File: src/rtl/port_merge_fifo.sv
// port_merge_fifo: round-robin N-to-1 stream merger into a FIFO tagged with source channel
module port_merge_fifo #(
  parameter int WIDTH = 32,
  parameter int CHANNELS = 4,
  parameter int DEPTH = 4,
  localparam int ID_W = CHANNELS > 1 ? $clog2(CHANNELS) : 1,
  localparam int CNT_W = $clog2(DEPTH) + 1
) (
  input  logic                      clk,
  input  logic                      rst,
  input  logic [CHANNELS-1:0]       in_valid,
  input  logic [CHANNELS*WIDTH-1:0] in_data,
  output logic [CHANNELS-1:0]       in_ready,
  output logic                      out_valid,
  output logic [WIDTH-1:0]          out_data,
  output logic [ID_W-1:0]           out_id,
  input  logic                      out_ready,
  output logic [CNT_W-1:0]          count
);
  localparam int PTR_W = CNT_W - 1;
  logic [ID_W+WIDTH-1:0] mem [DEPTH];
  logic [PTR_W-1:0] wr_ptr, rd_ptr;
  logic [ID_W-1:0] rr_ptr, g;
  logic [2*CHANNELS-1:0] rot;
  logic [ID_W:0] sum;
  logic found, push, pop;
  always_comb begin
    rot = {in_valid, in_valid} >> rr_ptr;
    g = '0;
    sum = '0;
    found = 1'b0;
    for (int k = CHANNELS - 1; k >= 0; k--)
      if (rot[k]) begin
        sum = {1'b0, rr_ptr} + (ID_W+1)'(k);
        g = ID_W'(sum >= (ID_W+1)'(CHANNELS) ? sum - (ID_W+1)'(CHANNELS) : sum);
        found = 1'b1;
      end
  end
  assign push = found && count != CNT_W'(DEPTH) && !rst;
  assign pop = out_valid && out_ready;
  assign in_ready = push ? CHANNELS'(1) << g : '0;
  assign out_valid = count != '0;
  assign {out_id, out_data} = out_valid ? mem[rd_ptr] : '0;
  always_ff @(posedge clk) begin
    if (rst) begin
      count <= '0;
      wr_ptr <= '0;
      rd_ptr <= '0;
      rr_ptr <= '0;
    end else begin
      if (push) begin
        mem[wr_ptr] <= {g, in_data[g*WIDTH +: WIDTH]};
        wr_ptr <= wr_ptr + PTR_W'(1);
        rr_ptr <= g == ID_W'(CHANNELS - 1) ? '0 : g + ID_W'(1);
      end
      if (pop) rd_ptr <= rd_ptr + PTR_W'(1);
      count <= count + CNT_W'(push) - CNT_W'(pop);
    end
  end
  always_ff @(posedge clk)
    if (!rst) begin
      assert ($onehot0(in_ready));
      assert (count <= CNT_W'(DEPTH));
      assert (!(pop && count == '0));
    end
endmodule

File: config.mk
export PLATFORM = asap7
export DESIGN_NAME = port_merge_fifo
export DESIGN_NICKNAME = d
export VERILOG_FILES = /design/src/rtl/port_merge_fifo.sv
export SDC_FILE = /design/constraint.sdc
export NUM_CORES = 1
export LEC_CHECK = 0
export ABC_AREA = 1
export CORE_MARGIN = 2
export CORE_UTILIZATION = 46
export CORNER = TC
export CTS_CLUSTER_SIZE = 24
export DETAILED_ROUTE_END_ITERATION = 16
export DONT_BUFFER_PORTS = 1
export PLACE_DENSITY_LB_ADDON = 0.05
export SLEW_MARGIN = 25
export SYNTH_ARGS = -nofsm -noshare
export SYNTH_HDL_FRONTEND = slang
export SYNTH_SLANG_ARGS = --single-unit
File: constraint.sdc
# times in ps, capacitances in fF
create_clock -name clk -period 546 [get_ports clk]
set_input_delay 81.9 -clock clk [delete_from_list [all_inputs] [get_ports clk]]
set_output_delay 81.9 -clock clk [all_outputs]
set_load 2 [all_outputs]
==> metrics.log, run 1 <==
[metrics] most used routing layer: M2
[metrics] initial cell density of the core: 47.42%
[metrics] RR Endpoint: mem[2][0]
[metrics] clock latency at the later pin of the worst-skew pair: 85 ps
[metrics] CP endpoint kind: output port
[metrics] clock tree skew after final layout: 5.670 ps
[metrics] share of the cycle needed by the critical path after routing: 98.60%
[metrics] pin count of the biggest net entering global routing: 69
[metrics] share of async-settable or async-resettable flops after synthesis: 0%
[metrics] count of boundary I/O pins: 177
[metrics] Detailed Route WL: 3308 um
[metrics] post-layout net count: 1177
[metrics] class of the tightest hold or removal check: input port to flip-flop
[metrics] count of pins over their slew limit: 0
[metrics] drt drc: 0
[metrics] P_leak: 0.1108 uW
[metrics] M2 usage in global routing: 18.65%
[metrics] critical path arrival: 456 ps
[metrics] antenna cell count: 0
[metrics] worst slew pin tran: 231.8 ps
[metrics] die extent in y: 21.43 um
[metrics] gpl congestion: 0.5603
[metrics] final cell area excluding filler cells: 143.4 sq um
[metrics] global-route M4 utilization: 3.620%
[metrics] synth-to-layout area growth: 2.586%
[metrics] most frequently used flop master after synthesis: DFFHQNx1
[metrics] total of fill cells in the finished design: 1587
[metrics] warning count from the yosys run: 1
[metrics] M4 wire len: 278 um
[metrics] Detail Route Antenna Nets: 0
[metrics] post-DR wirelength/cell: 2.803 um
[metrics] maximum clock frequency: 1858 MHz
[metrics] area occupied by registers: 42.89 sq um
[metrics] largest cells by area after synthesis: DFFHQNx1 (31%), AOI21x1 (19%), AO21x1 (9.1%), NAND3x1 (7.3%), OAI21x1 (6.3%)
[metrics] setup slack of the worst register-to-register path: 96 ps
[metrics] CTS Buf Count: 17
[metrics] Yosys cell types: 29
[metrics] global-route wire length before repair: 4912 um
[metrics] combined area of the multi-input logic cells: 82.97 sq um
[metrics] max-cap violations: 0
[metrics] clock input transition at the sequential cells of the worst setup and hold paths: 17 ps
[metrics] worst hold path depth: 2
[metrics] unrepaired setup endpoints after global routing: false
[metrics] total via count in the routed design: 8965
[metrics] worst supply voltage drop on vdd: 9253 uV
[metrics] share of the synthesized area in compound gates (AO/OA/AOI/OAI): 35.27%
[metrics] biggest area consumer among synthesized cells: DFFHQNx1
[metrics] number of clock sinks: 147
[metrics] share of synthesized cell area in and, or, nand and nor gates: 23.55%
[metrics] startpoint of the tightest hold check path: rst
[metrics] Root Buffer Master: BUFx4
[metrics] Iteration-0 DRC Markers: 129
[metrics] startpoint type of the worst setup path: flip-flop
[metrics] normalized max-slew margin: 27.56%
[metrics] total placed instance area: 136.8 sq um
[metrics] row count: 63
[metrics] count of input and output buffers: 0
[metrics] xor/xnor cell area share of the yosys netlist: 0.3441%
[metrics] CTS H-tree lvls: 4
[metrics] fraction of layout instances using a drive strength above 1: 17.74%
[metrics] number of vias per cell: 7.597
[metrics] Worst Hold End: count[1]
[metrics] global routing usage on M3: 15.68%
[metrics] core area: 294.9 sq um
[metrics] accumulated negative setup slack: 0 ps
[metrics] vias in the first global route: 8344
[metrics] area enclosed by the die boundary: 459.4 sq um
[metrics] final worst path period need: 538.3 ps
[metrics] count of state elements after synthesis: 147
[metrics] most frequent cells in the layout: AOI21x1 (232), AO21x1 (146), DFFHQNx1 (145)
[metrics] number of cells produced by synthesis: 1086
[metrics] Setup-failing EPs final: 0
[metrics] adder-cell share of the synthesized area: 0.1460%
[metrics] GRT Residual Overflow: 0
[metrics] detailed placer's ending HPWL: 2288 um
[metrics] data required time at the worst endpoint: 464 ps
[metrics] most frequent standard cell in the layout excluding fill and tap cells: AOI21x1
[metrics] number of detailed-route iterations in the first pass: 3
[metrics] M3 layer wire length in the routed design: 1463 um
[metrics] mean instance size in the synthesized netlist: 0.1287 sq um
[metrics] result of the run: complete, no violations
[metrics] maximum fanout encountered on the critical timing path: 65
[metrics] part of the Yosys area used for sequential elements: 30.66%
[metrics] total standard cell area after synthesis: 139.8 sq um
[metrics] DIE WIDTH: 21.43 um
[metrics] power density relative to cell area: 18050 mW/mm^2
[metrics] type of the worst setup path: flip-flop to output port
[metrics] startpoint of the worst-slack reg-to-reg timing path: rr_ptr[0]
[metrics] CTS tree: built
[metrics] sum of routed wire segments on M2: 1271 um
[metrics] clk buf depth: 2
[metrics] total global routing track utilization: 8.656%
[metrics] syn_nets: 1222
[metrics] area share of the leading cell type in the synthesized netlist: 30.66%
[metrics] Hold Violations, Final: 0
[metrics] main combinational cell family by area after synthesis: compound AO/OA/AOI/OAI gates
[metrics] cell count of the worst reg-to-reg path: 12
-- metrics by stage --
| step | total power, uW | utilization, % | worst slack (ps) | hold WS (ps) | instances |
|---|---|---|---|---|---|
| 4_1_cts | 2607 | 48.57 | 14.66 | 6.537 | 1179 |
| 6_report | 2589 | 48.64 | 7.658 | 8.726 | 1180 |
| 2_1_floorplan | 2172 | - | 152.9 | 63.67 | 1086 |
| 5_1_grt | 2701 | 48.64 | 3.092 | 3.589 | 1180 |
| 3_5_place_dp | 2273 | 46.39 | 85.07 | 64.93 | 1145 |
| 3_3_place_gp | 2269 | 46.39 | 88.19 | 64.52 | 1145 |
-- synthesized netlist by cell type, drive strengths merged, types with 2 or more instances --
library cell and n:
AOI21 232, DFFHQN 147, AO21 146, NOR2 126
BUF 92, INV 88, OAI21 75, AND2 70
NAND3 64, NAND2 19, AND3 10, OA21 6
OR3 2, OR4 2, XOR2 2
-- cells by family after synthesis --
family / Yosys count
simple gates: 295
compound gates: 460
fa+ha+maj: 1
buf+inv: 180
xor+xnor: 3
flops: 147
-- routing by layer --
layer | vias up | part of all wire [%]
M7 | - | 0
M6 | 0 | 0
M5 | 0 | 8.9
M4 | 158 | 8.4
M3 | 437 | 44
M2 | 4829 | 38
M1 | 3541 | -
-- area by class of cell --
cell class | count | area share [%]
multi-input combinational | 759 | 57.85
sequential | 147 | 29.91
clock buffer | 25 | 3.639
inverter | 88 | 2.775
tap | 126 | 2.562
timing repair buffer | 28 | 2.541
clock inverter | 7 | 0.7218
-- flip-flops by register name (all words and copies together) (netlist names), named ones only --
register  cells
count         3
rd_ptr        2
rr_ptr        2
mem         136
wr_ptr        2
-- power breakdown --
part           internal, uW  switching (uW)
Combinational           542            1010
Clock                   205             134
Sequential              618            81.7
-- worst max-delay path, cell delays in order, from the launching register on --
cell	delay [ps]
DFFHQNx2	61
BUFx6f	30
NAND2x2	15
INVx1	16
OAI21x1	18
NAND2x2	19
AOI21x1	21
NAND2x2	21
BUFx24	33
AND4x1	65
-- worst max-delay path by stage --
stage	start	end	slack, ps
6_report	rr_ptr[0]	in_ready[2]	8
5_1_grt	rr_ptr[0]	in_ready[2]	3
4_1_cts	rr_ptr[0]	in_ready[2]	15
3_5_place_dp	rr_ptr[0]	in_ready[2]	85
3_3_place_gp	rr_ptr[0]	in_ready[2]	88
2_1_floorplan	rr_ptr[0]	in_ready[2]	153
-- repair_timing --
item | 4_1_cts | 5_1_grt
endpoints found under the setup margin | 1 | 1
setup buffers | 0 | 1
pin swaps | 0 | 1
hold buffers | 2 | 0
resized for setup | 1 | 2
hold endpoints to repair | 1 | 0
Note: power is estimated with default switching activity, not from simulation.
==> run 2, diff against run 1 <==
- PLACE_DENSITY: not set -> 0.68
- PLACE_DENSITY_LB_ADDON: 0.05 -> not set
==> run 2 against run 1 <==
  * Count of clock-buffer cells in the layout decreased by 2
  * Register-to-register slack got worse by 23 ps
  * Setup slack improved by 28 ps
  * Flip-flop and latch count unchanged
  * Critical path depth decreased by 1
  * Total power increased by 0.15%
  * First-iteration DRC count increased by 100%
  * Fmax increased by 5.4%
  * Clock power increased by 2%
  * Final area decreased by 0.28%
==> metrics.log, run 2 (synthesized netlist as in run 1, its figures left out) <==
[metrics] combined area of the multi-input logic cells: 82.92 sq um (about the same)
[metrics] vias in the first global route: 8245 (-1.2%)
[metrics] Detailed Route WL: 3290 um (-0.54%)
[metrics] global-route wire length before repair: 4890 um (-0.45%)
[metrics] core area: 294.9 sq um (unchanged)
[metrics] synth-to-layout area growth: 2.294%
[metrics] detailed placer's ending HPWL: 2325 um (+1.6%)
[metrics] Sequential Power Share: 27.3% (+0.3 points)
[metrics] startpoint type of the worst setup path: flip-flop
[metrics] count of boundary I/O pins: 177 (unchanged)
[metrics] global routing usage on M3: 15.90% (+0.23 points)
[metrics] clock latency at the later pin of the worst-skew pair: 86 ps (about the same)
[metrics] combinational share of power: 59.3% (-0.6 points)
[metrics] unrepaired setup endpoints after global routing: false
[metrics] clock power share: 13.4% (+0.3 points)
[metrics] worst path buffer plus inverter count: 2 (-1)
[metrics] DIE WIDTH: 21.43 um (unchanged)
[metrics] normalized max-slew margin: 25.63% (-1.9 points)
[metrics] CP endpoint kind: output port
[metrics] post-CTS setup buffer count: 0 (unchanged)
[metrics] die extent in y: 21.43 um (unchanged)
[metrics] Setup-failing EPs final: 0 (unchanged)
[metrics] CTS Buf Count: 17 (unchanged)
[metrics] Hold Violations, Final: 0 (unchanged)
[metrics] critical path cell sequence: NAND2x1 > INVx1 > OAI21x1 > NAND2x2 > AO21x1 > OAI21x1 > INVx3 > AND3x1
[metrics] global-route M4 utilization: 3.755% (+0.13 points)
[metrics] maximum fanout encountered on the critical timing path: 24 (-63%)
[metrics] number of clock sinks: 147 (unchanged)
[metrics] number of vias per cell: 7.819 (+2.9%)
[metrics] most used routing layer: M2
[metrics] result of the run: complete, no violations
[metrics] P_leak: 0.1106 uW (-0.25%)
[metrics] GRT Residual Overflow: 0 (unchanged)
[metrics] largest registers: mem x136, count x3
[metrics] M2 usage in global routing: 17.95% (-0.70 points)
[metrics] CTS tree: built
[metrics] clock input transition at the sequential cells of the worst setup and hold paths: 17 ps (about the same)
[metrics] largest register by flop count: mem
[metrics] total via count in the routed design: 9226 (+2.9%)
[metrics] class of the tightest hold or removal check: input port to flip-flop
[metrics] Psw: 1229 uW (+0.48%)
[metrics] antenna cell count: 0 (unchanged)
[metrics] fraction of layout instances using a drive strength above 1: 17.65% (-0.095 points)
[metrics] gpl congestion: 0.5421 (-3.2%)
[metrics] Hold WS: 9.825 ps (+1.099 ps)
[metrics] final cell area excluding filler cells: 143.0 sq um (-0.28%)
[metrics] final worst path period need: 510.8 ps (-27.53 ps)
[metrics] most frequent cells in the layout: AOI21x1 (232), AO21x1 (146), DFFHQNx1 (145)
[metrics] post-DR wirelength/cell: 2.788 um (-0.54%)
[metrics] flip-flop count of the largest register after layout: 136 (unchanged)
[metrics] clock tree skew after final layout: 5.884 ps (+0.2137 ps)
[metrics] CP top delay family: flip-flops
[metrics] number of detailed-route iterations in the first pass: 4 (+1)
[metrics] Internal: 1364 uW (-0.14%)
[metrics] power density relative to cell area: 18130 mW/mm^2 (+0.44%)
[metrics] Detail Route Antenna Nets: 0 (unchanged)
[metrics] Critical Path Max Stage Delay: 97 ps (+31 ps)
[metrics] count of input and output buffers: 0 (unchanged)
[metrics] row count: 63 (unchanged)
[metrics] drt drc: 0 (unchanged)
[metrics] core utilization of the finished layout: 48.50% (-0.14 points)
[metrics] overall power after layout: 2593 uW (+0.15%)
[metrics] type of the worst setup path: flip-flop to output port
[metrics] area enclosed by the die boundary: 459.4 sq um (unchanged)
[metrics] CTS H-tree lvls: 4 (unchanged)
[metrics] clk buf depth: 2 (unchanged)
[metrics] accumulated negative setup slack: 0 ps (unchanged)
[metrics] data required time at the worst endpoint: 464 ps (about the same)
[metrics] total of fill cells in the finished design: 1484 (-6.5%)
[metrics] initial cell density of the core: 47.42% (unchanged)
[metrics] share of the cycle needed by the critical path after routing: 93.56% (-5.0 points)
[metrics] Sw Ratio: 47.41% (+0.15 points)
[metrics] total placed instance area: 136.7 sq um (about the same)
[metrics] Iteration-0 DRC Markers: 259 (+100%)
[metrics] pin count of the biggest net entering global routing: 69 (unchanged)
[metrics] Worst path most repeated cell: OAI21x1
[metrics] count of pins over their slew limit: 0 (unchanged)
[metrics] max-cap violations: 0 (unchanged)
[metrics] critical path arrival: 429 ps (-28 ps)
[metrics] area occupied by registers: 42.89 sq um (unchanged)
[metrics] most frequent standard cell in the layout excluding fill and tap cells: AOI21x1
[metrics] total global routing track utilization: 8.598% (-0.057 points)
[metrics] worst supply voltage drop on vdd: 9154 uV (-1.1%)
[metrics] Root Buffer Master: BUFx4
[metrics] maximum clock frequency: 1958 MHz (+5.4%)
[metrics] slowest CP cell: DFFHQNx2
[metrics] post-layout net count: 1177 (unchanged)
[metrics] worst slew pin tran: 238.0 ps (+6.176 ps)
-- run 2: changes by cell type in the layout (fill, tap and decap cells not counted), moves of 2 or more --
cell          previous run  this run
BUFx2                    5         1
BUFx3                   11        17
BUFx6f                  13         9
CKINVDCx5p33             2         0
INVx3                    6         4
INVx6                    0         4
-- run 2: layout make-up --
class / instances / area share, %
tap: 126 / 2.569
clock inverter: 9 / 0.7952
timing repair buffer: 28 / 2.314
inverter: 88 / 2.773
clock buffer: 23 / 3.578
sequential: 147 / 29.99
multi-input combinational: 759 / 57.98
-- run 2: worst paths after layout --
kind	cells past startpoint	from	slack [ps]	endpoint
worst max-delay path	8	rr_ptr[0]	35	in_ready[0]
worst min-delay path	2	rst	10	count[1]
worst max register to register	10	rr_ptr[0]	73	mem[2][11]
worst min register to register	2	mem[3][10]	65	mem[3][10]
-- run 2: stage by stage --
stage          setup WS [ps]  instances
2_1_floorplan          152.9       1086
3_3_place_gp           88.64       1147
3_5_place_dp           86.35       1147
4_1_cts                4.772       1180
5_1_grt                17.83       1180
6_report               35.19       1180
-- run 2: power groups by stage --
stage | clock (uW) | sequential (uW) | combinational, uW
final | 347 | 709 | 1540
after global routing | 360 | 718 | 1620
after CTS | 349 | 710 | 1550
after detailed placement | 0 | 722 | 1540
after global placement | 0 | 721 | 1530
after floorplan | 0 | 704 | 1470
-- run 2: timing repair --
action | CTS | global route
hold buffers | 1 | 0
gates resized for setup | 0 | 1
setup endpoints to repair | 0 | 3
hold endpoints to repair | 2 | 0
-- run 2: layer usage --
layer	vias up	routed length, um
M5	0	289
M2	4976	1151
M7	-	0
M3	533	1500
M4	176	349
M6	0	0
M1	3541	-
==> run 3, diff against run 2 <==
- CELL_PAD_IN_SITES_DETAIL_PLACEMENT: not set -> 0
- CELL_PAD_IN_SITES_GLOBAL_PLACEMENT: not set -> 2
- CORE_UTILIZATION: 46 -> 45
- PLACE_DENSITY: 0.68 -> 0.93
==> run 3 against run 2 <==
  * Hold slack about the same
  * Via count shrank 0.82%
  * Global-route usage shrank 0.20 points
  * Critical path type unchanged
  * Critical endpoint is now in_ready[2]
  * Highest routed layer unchanged
  * Clock power fell by 1%
  * Register-to-register slack gained 31 ps
  * Clock skew up 0.75 ps
  * First-iteration DRC count fell by 44%
  * Routed wire length fell by 1.2%
  * Final cell count is 0.42% higher
==> metrics.log, run 3 (synthesized netlist as in run 1, its figures left out) <==
[metrics] area occupied by registers: 42.89 sq um (unchanged)
[metrics] number of clock sinks: 147 (unchanged)
[metrics] global-route wire length before repair: 4848 um (-0.86%)
[metrics] Iteration-0 DRC Markers: 146 (-44%)
[metrics] normalized max-slew margin: 37.65% (+12 points)
[metrics] Setup crit end: in_ready[2]
[metrics] total of fill cells in the finished design: 1478 (-0.40%)
[metrics] slowest CP cell: DFFHQNx1
[metrics] Critical Path Start: rr_ptr[1]
[metrics] row count: 64 (+1.6%)
[metrics] total number of cells along the worst setup path: 7 (-1)
[metrics] clock power share: 13.2% (-0.2 points)
[metrics] initial cell density of the core: 46.10% (-1.3 points)
[metrics] total via count in the routed design: 9150 (-0.82%)
[metrics] Setup-failing EPs final: 0 (unchanged)
[metrics] CP endpoint kind: output port
[metrics] accumulated negative setup slack: 0 ps (unchanged)
[metrics] critical path arrival: 435 ps (+6 ps)
[metrics] final worst path period need: 517.0 ps (+6.160 ps)
[metrics] core area: 303.3 sq um (+2.9%)
[metrics] Detail Route Antenna Nets: 0 (unchanged)
[metrics] setup slack of the worst register-to-register path: 104 ps (+31 ps)
[metrics] antenna cell count: 0 (unchanged)
[metrics] Root Buffer Master: BUFx4
[metrics] Sw Ratio: 47.16% (-0.25 points)
[metrics] P_leak: 0.1121 uW (+1.4%)
[metrics] combined area of the multi-input logic cells: 82.92 sq um (unchanged)
[metrics] drt drc: 0 (unchanged)
[metrics] RR Endpoint: mem[0][19]
[metrics] die extent in y: 21.63 um (+0.90%)
[metrics] overall power after layout: 2595 uW (about the same)
[metrics] Psw: 1224 uW (-0.47%)
[metrics] clock latency at the later pin of the worst-skew pair: 86 ps (about the same)
[metrics] post-layout instance count excluding filler cells: 1185 (+0.42%)
[metrics] worst slew pin tran: 199.5 ps (-38.45 ps)
[metrics] Sequential Power Share: 27.2% (about the same)
[metrics] post-layout net count: 1181 (+0.34%)
[metrics] clock input transition at the sequential cells of the worst setup and hold paths: 19 ps (about the same)
[metrics] maximum clock frequency: 1934 MHz (-1.2%)
[metrics] class of the tightest hold or removal check: input port to flip-flop
[metrics] fraction of layout instances using a drive strength above 1: 17.88% (+0.23 points)
[metrics] number of vias per cell: 7.722 (-1.2%)
[metrics] most frequent standard cell in the layout excluding fill and tap cells: AOI21x1
[metrics] max-cap violations: 0 (unchanged)
[metrics] clk buf depth: 2 (unchanged)
[metrics] Hold Violations, Final: 0 (unchanged)
[metrics] startpoint of the worst-slack reg-to-reg timing path: rr_ptr[1]
[metrics] Worst path most repeated cell: NAND2x2
[metrics] number of detailed-route iterations in the first pass: 4 (unchanged)
[metrics] worst path buffer plus inverter count: 2 (unchanged)
[metrics] vias in the first global route: 8370 (+1.5%)
[metrics] share of the cycle needed by the critical path after routing: 94.68% (+1.1 points)
[metrics] post-DR wirelength/cell: 2.743 um (-1.6%)
[metrics] total instance count after detailed placement: 1149 (+0.17%)
[metrics] combinational share of power: 59.6% (+0.3 points)
[metrics] count of input and output buffers: 0 (unchanged)
[metrics] core utilization of the finished layout: 47.40% (-1.1 points)
[metrics] most frequent cells in the layout: AOI21x1 (232), AO21x1 (146), DFFHQNx1 (145)
[metrics] CP top delay family: simple AND/OR/NAND/NOR gates
[metrics] Detailed Route WL: 3250 um (-1.2%)
[metrics] Critical Path Max Stage Delay: 90 ps (-7 ps)
[metrics] DIE WIDTH: 21.63 um (+0.90%)
[metrics] worst supply voltage drop on vdd: 5996 uV (-34%)
[metrics] largest register by flop count: mem
[metrics] gpl congestion: 0.5562 (+2.6%)
[metrics] data required time at the worst endpoint: 464 ps (about the same)
[metrics] pin count of the biggest net entering global routing: 69 (unchanged)
[metrics] cell count of the worst reg-to-reg path: 11 (+1)
[metrics] total global routing track utilization: 8.395% (-0.20 points)
[metrics] clock tree skew after final layout: 6.635 ps (+0.7513 ps)
[metrics] power density relative to cell area: 18050 mW/mm^2 (-0.46%)
[metrics] detailed placer's ending HPWL: 2330 um (+0.25%)
[metrics] CTS tree: built
[metrics] Internal: 1371 uW (+0.53%)
[metrics] flip-flop count of the largest register after layout: 136 (unchanged)
[metrics] CTS Buf Count: 17 (unchanged)
[metrics] type of the worst setup path: flip-flop to output port
[metrics] startpoint type of the worst setup path: flip-flop
[metrics] synth-to-layout area growth: 2.826%
[metrics] critical path cell sequence: INVx2 > OAI21x1 > NAND2x2 > AOI21x1 > NAND2x2 > BUFx10 > AND4x1
[metrics] largest registers: mem x136, count x3
[metrics] count of pins over their slew limit: 0 (unchanged)
[metrics] count of boundary I/O pins: 177 (unchanged)
[metrics] CTS H-tree lvls: 4 (unchanged)
[metrics] Hold WS: 9.858 ps (+0.03333 ps)
[metrics] result of the run: complete, no violations
[metrics] maximum fanout encountered on the critical timing path: 51 (+110%)
[metrics] GRT Residual Overflow: 0 (unchanged)
[metrics] unrepaired setup endpoints after global routing: false
[metrics] area enclosed by the die boundary: 467.7 sq um (+1.8%)
==> run 3: metal layers <==
| metal | vias up | GRT usage (%) | wire (um) |
|---|---|---|---|
| M3 | 474 | 15.25 | 1425 |
| M4 | 171 | 4.132 | 352 |
| M6 | 0 | 0 | 0 |
| M5 | 0 | 4.227 | 265 |
| M7 | - | 0 | 0 |
| M1 | 3548 | - | - |
| M2 | 4957 | 17.80 | 1206 |
==> run 3: power groups by stage <==
stage                     Clock (uW)  Combinational (uW)  Sequential, uW
after floorplan                    0                1470             704
after global placement             0                1530             720
after detailed placement           0                1550             722
after CTS                        345                1550             710
after global routing             354                1630             716
final                            343                1550             706
==> run 3: stage by stage <==
step	cell area, sq um	setup slack (ps)
floorplan	139.8	152.9
global placement	136.5	79.75
detailed placement	137.1	71.40
CTS	143.4	8.331
global route	143.8	15.76
finish	143.8	29.03
==> run 3: worst min path at each step <==
stage / slack [ps] / start / endpoint / cells after the start
final: 10 / rst / count[1] / 2
after global routing: 9 / rst / count[1] / 2
after CTS: 9 / rst / count[1] / 2
after detailed placement: 65 / mem[3][30] / mem[3][30] / 2
after global placement: 65 / mem[3][27] / mem[3][27] / 2
after floorplan: 64 / mem[1][29] / mem[1][29] / 2
==> run 3: final cells by class <==
class,count,area share [%]
inverters,88,2.759
clock buffers,25,3.753
clock inverters,6,0.5477
multi-input cells,759,57.68
flip-flops and latches,147,29.84
well taps,128,2.596
repair buffers,32,2.830
==> run 3: what timing repair did <==
item | CTS | global route
setup buffers | 0 | 4
endpoints found under the setup margin | 1 | 1
gates resized for setup | 1 | 0
hold buffers | 1 | 0
endpoints found under the hold margin | 2 | 0
==> run 3: worst reg2reg max path, stage delays in order, from the launching register on <==
cell,delay [ps]
DFFHQNx1,93
INVx2,45
AOI21x1,24
NOR2x1,22
NAND2x1,16
NOR2x1,14
OAI21x1,22
INVx3,35
BUFx3,59
AOI21x1,48
NOR2x2,27
AOI21x1,17
